`src/rtl/pst_if_pkg.sv`:
```
// Shared fetch-stage types and constants: FSM encoding, NOP word, fetch entry.
// Latency: n/a (declarations only).
// Backpressure: n/a.
package pst_if_pkg;

  localparam int IF_ST_BIT = 1;

  typedef enum logic [IF_ST_BIT-1:0] {
    IF_ST_RUN  = 1'b0,
    IF_ST_HALT = 1'b1
  } if_st_e;

  localparam logic [31:0] INST_NOP      = 32'h0000_0000;
  localparam logic [31:0] PC_RESET_DFLT = 32'h0000_0000;

  // One fetched instruction together with the address it came from.
  typedef struct packed {
    logic [31:0] inst;
    logic [31:0] pc;
  } if_ent_t;

endpackage

```
`src/rtl/pst_if_if.sv`:
```
// Fetch-to-Decode instruction bus: instruction, its pc, pc+4, valid, stall.
// Latency: n/a (wires only).
// Backpressure: Decode raises stall; Fetch holds inst/pc/pc_4/inst_valid.
interface pst_if_if;
  logic [31:0] inst;
  logic [31:0] pc;
  logic [31:0] pc_4;
  logic        inst_valid;
  logic        stall;

  modport master (output inst, output pc, output pc_4, output inst_valid, input stall);
  modport slave  (input inst, input pc, input pc_4, input inst_valid, output stall);
endinterface

```
`src/rtl/pst_if_skid_buf.sv`:
```
// One-entry {inst, pc} holding register catching a ROM read the output cannot take.
// Latency: 1 cycle from load to vld.
// Backpressure: none internally; load has priority over clr in the same cycle.
module if_skid_buf
  import pst_if_pkg::*;
(
  input  logic    clk,
  input  logic    rst_n,
  input  logic    load,
  input  logic    clr,
  input  if_ent_t din,
  output logic    vld,
  output if_ent_t dout
);

  // Load captures a new entry; clear drops the entry once it has moved out.
  always_ff @(posedge clk or negedge rst_n) begin
    if (!rst_n) begin
      vld  <= 1'b0;
      dout <= '0;
    end else if (load) begin
      vld  <= 1'b1;
      dout <= din;
    end else if (clr) begin
      vld  <= 1'b0;
      dout <= '0;
    end
  end

endmodule

```
`src/rtl/pst_if.sv`:
```
// Instruction fetch: PC, sync-ROM issue, output register + 1-entry skid to Decode.
// Latency: ROM read arrives 1 cycle after im_en; first inst_valid at the 2nd enabled edge.
// Backpressure: issue only while output+skid+inflight has room, so a stall never drops a read.
module pst_if
  import pst_if_pkg::*;
#(
  parameter logic [31:0] PC_RESET = PC_RESET_DFLT,
  parameter int          IM_AW    = 10
) (
  input  logic             clk,
  input  logic             rst_n,
  input  logic             en,
  input  logic             redirect,
  input  logic [31:0]      redirect_pc,
  input  logic             halt,
  output logic             im_en,
  output logic [IM_AW-1:0] im_addr,
  input  logic [31:0]      im_data,
  pst_if_if.master         dec
);

  if_st_e      state_q, state_d;
  logic [31:0] pc_fetch;
  logic [31:0] issue_pc;
  logic        inflight;

  logic        out_vld;
  if_ent_t     out_q;
  logic [31:0] out_pc4;

  logic        skid_vld;
  if_ent_t     skid_q;
  logic        skid_load;
  logic        skid_clr;

  logic        run;
  logic        flush;
  logic        consume;
  logic        out_free;
  logic [1:0]  cnt;
  if_ent_t     arr;
  logic [31:0] tgt_pc;

  assign run      = (state_q == IF_ST_RUN);
  assign consume  = out_vld & ~dec.stall;
  assign out_free = ~out_vld | consume;
  assign cnt      = {1'b0, out_vld} + {1'b0, skid_vld} + {1'b0, inflight};
  assign flush    = en & (halt | (run & redirect));
  assign arr      = '{inst: im_data, pc: issue_pc};
  assign tgt_pc   = redirect_pc & ~32'h3;
  assign im_addr  = pc_fetch[IM_AW+1:2];

  // Next state and issue strobe; halt is sticky until reset.
  always_comb begin
    state_d = state_q;
    im_en   = 1'b0;
    if (en && halt) state_d = IF_ST_HALT;
    if (en && run && !redirect && !halt && ((cnt - {1'b0, consume}) < 2'd2)) im_en = 1'b1;
  end

  // FSM state register.
  always_ff @(posedge clk or negedge rst_n) begin
    if (!rst_n) state_q <= IF_ST_RUN;
    else if (en) state_q <= state_d;
  end

  // Fetch PC, address of the read in flight, and the in-flight flag.
  always_ff @(posedge clk or negedge rst_n) begin
    if (!rst_n) begin
      pc_fetch <= PC_RESET;
      issue_pc <= PC_RESET;
      inflight <= 1'b0;
    end else if (en) begin
      inflight <= im_en;
      if (run && redirect && !halt) begin
        pc_fetch <= tgt_pc;
      end else if (im_en) begin
        pc_fetch <= pc_fetch + 32'd4;
        issue_pc <= pc_fetch;
      end
    end
  end

  // Arrivals go to the skid when the output is busy or older data already waits there.
  assign skid_load = en & ~flush & inflight & (~out_free | skid_vld);
  assign skid_clr  = en & (flush | (out_free & skid_vld));

  if_skid_buf u_skid (
    .clk   (clk),
    .rst_n (rst_n),
    .load  (skid_load),
    .clr   (skid_clr),
    .din   (arr),
    .vld   (skid_vld),
    .dout  (skid_q)
  );

  // Output register always holds the oldest instruction: skid first, then arrival, else bubble.
  always_ff @(posedge clk or negedge rst_n) begin
    if (!rst_n) begin
      out_vld <= 1'b0;
      out_q   <= '{inst: INST_NOP, pc: 32'h0};
      out_pc4 <= 32'h0;
    end else if (en) begin
      if (flush) begin
        out_vld <= 1'b0;
        out_q   <= '{inst: INST_NOP, pc: 32'h0};
        out_pc4 <= 32'h0;
      end else if (out_free) begin
        if (skid_vld) begin
          out_vld <= 1'b1;
          out_q   <= skid_q;
          out_pc4 <= skid_q.pc + 32'd4;
        end else if (inflight) begin
          out_vld <= 1'b1;
          out_q   <= arr;
          out_pc4 <= arr.pc + 32'd4;
        end else begin
          out_vld <= 1'b0;
          out_q   <= '{inst: INST_NOP, pc: 32'h0};
          out_pc4 <= 32'h0;
        end
      end
    end
  end

  assign dec.inst       = out_q.inst;
  assign dec.pc         = out_q.pc;
  assign dec.pc_4       = out_pc4;
  assign dec.inst_valid = out_vld;

endmodule

```
`src/flat_wrapper.sv`:
```
// flat-port wrapper written by rule: the top's interface ports become plain ports
module pst_if_flat import pst_if_pkg::*;
#(
  parameter logic [31:0] PC_RESET = PC_RESET_DFLT,
  parameter int          IM_AW    = 10
)
  (clk, rst_n, en, redirect, redirect_pc, halt, im_en, im_addr, im_data, dec_inst, dec_pc, dec_pc_4, dec_inst_valid, dec_stall);
  pst_if_if dec_i ();
  input  logic clk;
  input  logic rst_n;
  input  logic en;
  input  logic redirect;
  input  logic [31:0] redirect_pc;
  input  logic halt;
  output logic im_en;
  output logic [IM_AW-1:0] im_addr;
  input  logic [31:0] im_data;
  output wire logic [$bits(dec_i.inst)-1:0] dec_inst;
  output wire logic [$bits(dec_i.pc)-1:0] dec_pc;
  output wire logic [$bits(dec_i.pc_4)-1:0] dec_pc_4;
  output wire logic [$bits(dec_i.inst_valid)-1:0] dec_inst_valid;
  input wire logic [$bits(dec_i.stall)-1:0] dec_stall;
  assign dec_inst = dec_i.inst;
  assign dec_pc = dec_i.pc;
  assign dec_pc_4 = dec_i.pc_4;
  assign dec_inst_valid = dec_i.inst_valid;
  assign dec_i.stall = dec_stall;
  pst_if #(.PC_RESET(PC_RESET), .IM_AW(IM_AW)) u_core (.clk(clk), .rst_n(rst_n), .en(en), .redirect(redirect), .redirect_pc(redirect_pc), .halt(halt), .im_en(im_en), .im_addr(im_addr), .im_data(im_data), .dec(dec_i));
endmodule
```
`config.mk`:
```
export PLATFORM = ihp-sg13g2
export DESIGN_NAME = pst_if_flat
export DESIGN_NICKNAME = d
export VERILOG_FILES = /design/src/rtl/pst_if_pkg.sv /design/src/rtl/pst_if_if.sv /design/src/rtl/pst_if_skid_buf.sv /design/src/rtl/pst_if.sv /design/src/flat_wrapper.sv
export SDC_FILE = /design/constraint.sdc
export NUM_CORES = 1
export LEC_CHECK = 0
export ABC_CLOCK_PERIOD_IN_PS = 1600
export BUFFER_PORTS_ARGS = -buffer_cell sg13g2_buf_2
export CORE_UTILIZATION = 45
export DETAILED_ROUTE_END_ITERATION = 6
export PLACE_DENSITY_LB_ADDON = 0.2
export SETUP_SLACK_MARGIN = 0.15
export SLEW_MARGIN = 10
export SYNTH_ARGS = -nofsm -noshare
export SYNTH_HDL_FRONTEND = slang
export SYNTH_HIERARCHICAL = 1
export SYNTH_SLANG_ARGS = --single-unit
```
`constraint.sdc`:
```
create_clock -name clk -period 1.6 [get_ports clk]
set_clock_uncertainty 0.05 [all_clocks]
set_input_delay 0.32 -clock clk [delete_from_list [all_inputs] [get_ports clk]]
set_output_delay 0.32 -clock clk [all_outputs]
set_load 0.01 [all_outputs]
```
---- Yosys cells after proc, flatten, opt, wreduce, memory -nomap -nowiden ----
Index checks and enable logic that the tools add are counted.
storage, ports and cells
  bits in registers ....................... 228
  bits of input ports ..................... 70
  output and inout bits ................... 108
  logic and storage cells ................. 71
operators by class
  $add $sub $neg .......................... 6
  $lt $le $gt $ge ......................... 1
  muxes and demuxes ....................... 19
  bitwise gates (word level) .............. 18
  reduce and logical (&&, ||, !) cells .... 16
operator list
  operator                                       count
  two-way mux 64 bit                             6
  two-way mux 32 bit                             6
  adder 32 x 3 -> 32 bit, second input constant  3
  bitwise AND 1 bit                              8
  logical AND 1 bit                              7
  two-way mux 1 bit                              7
  NOT 1 bit                                      6
  AND reduction 2 bit                            3
  nonzero test 2 bit                             3
  bitwise OR 1 bit                               4
  AND reduction 3 bit                            1
  adder 1 x 1 -> 2 bit                           1
  adder 2 x 1 -> 2 bit                           1
  logical NOT 1 bit                              2
  < comparator 2 bit, second input constant      1
  subtractor 2 x 1 -> 2 bit                      1

---- Depth between registers and ports, before layout ----
  depth after elaboration ................. 9
  mapped depth ............................ 9
  mapped depth without buffers ............ 6

---- Modules after synthesis ----
Netlist, hierarchy kept.
modules (own cells, without submodules)
  module       times used  cells an instance  area each (um^2)  sequential area each (um^2)
  pst_if       1           995                15,978.0          7,691.2
  if_skid_buf  1           210                5,005.9           3,184.3

---- Least setup slack after synthesis ----
Ideal clock, no wire load.
  kind .................................... input to register
  start point ............................. input port en
  end point ............................... register u_core/u_skid/dout[0] (netlist bit)
  setup time .............................. 119 ps
  data arrival time ....................... 1,186 ps
  data required time ...................... 1,431 ps
  path slack .............................. 245 ps
  stages on the path ...................... 8
  buffers on the path ..................... 3
  path through ............................ buf_2 nor2b_2 nand3_1 a21oi_1 nor2_2 buf_8 buf_16 a21o_1
on the way
  word-level cells in the longest chain between the ends .. 6
  elaborated cells between the ends (all ways) .. 9
  those cells by class .................... mux: 1; bitwise: 7; reduce/logical: 1
ends and longest elaborated chain
  item                                                             line                   source
  from (decl)                                                      flat_wrapper.sv:11     input logic en;
  bitwise AND 1 bit                                                pst_if.sv:48           assign flush = en & (halt | (run & redirect));
  NOT 1 bit                                                        pst_if.sv:85           assign skid_load = en & ~flush & inflight & (~out_free | skid_vld);
  bitwise AND 1 bit (*) (3 in series)                              pst_if.sv:85
  named net u_core.skid_load                                       pst_if.sv:33           logic skid_load;
  two-way mux 64 bit / nonzero test 2 bit (equally long branches)  --
  to (signal assigned)                                             pst_if_skid_buf.sv:23  dout <= din;
  to (decl)                                                        pst_if_skid_buf.sv:13  output if_ent_t dout
The timed path passes the listed nets; every way through them passes the cells marked *.
A chain may end at the register's enable or synchronous reset.

---- Worst setup path after layout ----
  start point ............................. register u_core/u_skid/dout[20] (netlist bit)
  end point ............................... register u_core.out_pc4[28] (netlist: u_core/dec.pc_4[28])
on the way
  word-level cells in the longest chain between the ends .. 4
ends and longest elaborated chain
  item                    line           source
  adder 32 x 3 -> 32 bit  pst_if.sv:113  out_pc4 <= skid_q.pc + 32'd4;
  two-way mux 32 bit      pst_if.sv:110  if (skid_vld) begin
  two-way mux 32 bit      pst_if.sv:109  end else if (out_free) begin
  two-way mux 32 bit      pst_if.sv:105  if (flush) begin
  to (signal assigned)    pst_if.sv:113
  to (signal assigned)    pst_if.sv:117  out_pc4 <= arr.pc + 32'd4;
  to (decl)               pst_if.sv:29   logic [31:0] out_pc4;
No other way between the ends. The select of a mux whose other input is x is not followed.

==> out/summary.txt <==
status: completed
Finished Cell Area: 0.0247 mm2
wl on Metal2: 22200 um
reg2reg end: u_core/dec.pc_4[28]
Int Pwr: 10.6 mW
switch share: 0.157
initial antenna violation count: 0
Die Y: 251 um
die area: 0.0630 mm2
CP Class: reg2reg
H-tree Lvls: 2
Synth area leader: dfrbpq_1
reg2reg start: u_core/u_skid/dout[20]
share of layout cells above drive strength 1: 0.201
ys flop type: dfrbpq_1
worst slew pin tran: 0.276 ns
mapped cell area: 0.0210 mm2
Worst Hold Launch: im_data[27]
Worst path depth: 6
post-layout total power: 12.6 mW
CP most frequent cell: nand4_1
Fin Hold WS: 0.151 ns
crit path time final: 1.38 ns
Initial DRC Count: 615
Post-layout nets: 1601
CTS sink cnt: 222
Hold Crit Endpoint: u_core/dec.inst[27]
crit-path max cell delay: 0.25 ns
FF-to-FF path depth: 6
Routed WL per cell: 29.9 um
Clk pwr share: 0.341
total global routing overflow: 0
R2R Setup Slk: 0.22 ns
HPWL after DPL: 36300 um
Longest Clk Path Bufs: 3
PortBufs: 175
post-synthesis sequential area ratio: 0.518
Cells on Worst Hold Path: 3
Slew Viols, Final: 0
first-pass detailed-route iteration total: 5
flops & latches, synth: 222
number of fill cells: 2519
syn avg cell area: 17.4 um2
final hold vios: 0
Fin Setup TNS: 0 ns
CTS tree: done
CP required: 1.72 ns
CTS Root Cell: buf_8
std cell rows: 56
Max-slew headroom: 0.890
Hold Buf Count CTS: 0
startpoint types: flop
ratio of final minimum period to clock period: 0.864
WP buf/inv: 1
via count: 9872
WL final: 45700 um
# diodes: 0
Chip Width: 251 um
Metal3 wire len: 22000 um
TritonCTS Buffers: 33
first-pass GRT wire length: 69700 um
max-fanout violation count: 0
CP max-delay cell: dfrbpq_1
drt drc: 0
CP endpoint kind: flop
initial core utilization: 0.460
non-filler cells, final: 1530
RSZ-0062 raised after global routing: true
DR WL Metal4: 1520 um
Warnings, synthesis: 5
worst-path fanout max: 7
clock-pin slew on the worst setup and hold paths: 0.03 ns
Vias/cell: 6.45
post-layout util: 0.542
largest net degree at the start of global routing: 9
final antenna-violating net count: 0
Yosys top cell area share: 0.518
pre-CTS setup slack: 0.0495 ns
final setup margin: 0.217 ns
Inst Count DP: 1478
synth top area cells: dfrbpq_1 52%, o21ai_1 5.7%, a21o_1 5.0%
critical-path cell list: nand4_1, buf_1, nor4_1, a21oi_1, o21ai_1, nand4_1
Hold Crit Class: in2reg
vias in the first global route: 10200
area delta synth->final: 17.8%
total track usage: 0.0934
Max Freq: 723 MHz
combinational share of power: 0.045
Post-DP Area: 0.0231 mm2
top cell family by delay on the critical path: simple AND/OR/NAND/NOR gates
maxcap violations: 0
Switch Pwr: 1.98 mW
Flop pwr share: 0.614
Crit path arrival time: 1.50 ns
Mapped Cells: 1205
Final Setup Violations: 0
Power Density: 510 mW/mm2
IO Pins: 178
Core Footprint: 0.0456 mm2
# Taps: 0
Yosys cell types: 38
worst vdd ir: 15.0 mV
Clock Latency Late Sink: 0.30 ns
Final GP Congestion: 0.510
Lkg Pwr: 1460 nW
==> logic make-up after synthesis <==
| kind of cell | synth area share |
|---|---|
| AND/OR/NAND/NOR | 0.165 |
| XOR/XNOR | 0.0270 |
| AO/OA/AOI/OAI | 0.175 |
| buffers and inverters | 0.0938 |
| multiplexers | 0.0199 |
| flip-flops | 0.518 |
| other | 0.000346 |
==> synth_stat cells, types with 34 or more instances <==
master	number
o21ai_1	131
dfrbpq_1	222
nand4_1	39
nand3_1	46
inv_1	82
a22oi_1	85
a21oi_1	34
a21o_1	82
buf_2	45
and2_1	81
nand2_1	53
buf_1	52
==> sequential cells by signal (all words and copies together), names as in the netlist <==
name	count
u_core/inflight	1
u_core/issue_pc	30
u_core/state_q	1
u_core/dec.pc	32
u_core/dec.pc_4	30
u_core/u_skid/vld	1
u_core/dec.inst_valid	1
u_core/dec.inst	32
u_core/u_skid/dout	64
u_core/pc_fetch	30
==> power by group through the flow <==
stage / logic [mW] / registers [mW] / clock network [mW]
2_1_floorplan: 0.320 / 7.78 / 0
3_3_place_gp: 0.554 / 7.81 / 0
3_5_place_dp: 0.562 / 7.81 / 0
4_1_cts: 0.564 / 7.75 / 4.36
5_1_grt: 0.630 / 7.76 / 4.55
6_report: 0.563 / 7.75 / 4.31
==> repair_timing <==
action / CTS / global route
setup buffers: 2 / 16
setup endpoints to repair: 2 / 35
resized for setup: 3 / 11
hold endpoints to repair: 0 / 0
pin swaps: 2 / 14
==> final cells by class <==
type | instances | area, um2 | share of cell area
inverters | 83 | 459 | 0.0186
tie cells | 2 | 14.5 | 0.000587
flip-flops and latches | 222 | 10900 | 0.440
multi-input cells | 767 | 8170 | 0.331
repair buffers | 422 | 3790 | 0.153
clock inverters | 1 | 7.26 | 0.000294
clock buffers | 33 | 1390 | 0.0561
==> worst reg2reg max path: stages, from the launching register on <==
cell,delay (ns)
dfrbpq_1,0.25
nand4_1,0.20
buf_1,0.17
nor4_1,0.24
a21oi_1,0.13
o21ai_1,0.12
nand4_1,0.09
==> worst max-delay path by stage <==
stage,start,to,slack [ns]
after floorplan,en,u_core/u_skid/dout[0],0.24
after global placement,redirect,u_core/dec.pc_4[30],0.05
after detailed placement,redirect,u_core/dec.pc_4[30],0.05
after CTS,u_core/pc_fetch[12],u_core/pc_fetch[27],0.14
after global routing,u_core/u_skid/dout[26],u_core/dec.pc_4[30],0.09
final,u_core/u_skid/dout[20],u_core/dec.pc_4[28],0.22
==> routing by layer <==
layer / global-route usage / part of all wire
Metal5: 0 / 0.000044
Metal4: 0.00227 / 0.033
Metal3: 0.162 / 0.48
Metal2: 0.214 / 0.49
==> placed cells by master, fill, tap and decap left out, types with 25 or more instances in the layout <==
cell / Yosys / routed
o21ai_1: 131 / 131
buf_1: 52 / 170
a21oi_1: 34 / 33
nor4_1: 28 / 25
nand2_1: 53 / 53
xnor2_1: 30 / 30
inv_1: 82 / 81
a22oi_1: 85 / 85
buf_16: 6 / 28
nand3_1: 46 / 46
a21o_1: 82 / 82
buf_2: 45 / 220
dfrbpq_1: 222 / 217
and2_1: 81 / 81
nand4_1: 39 / 39
No activity file was read; power rests on OpenSTA's default activity.
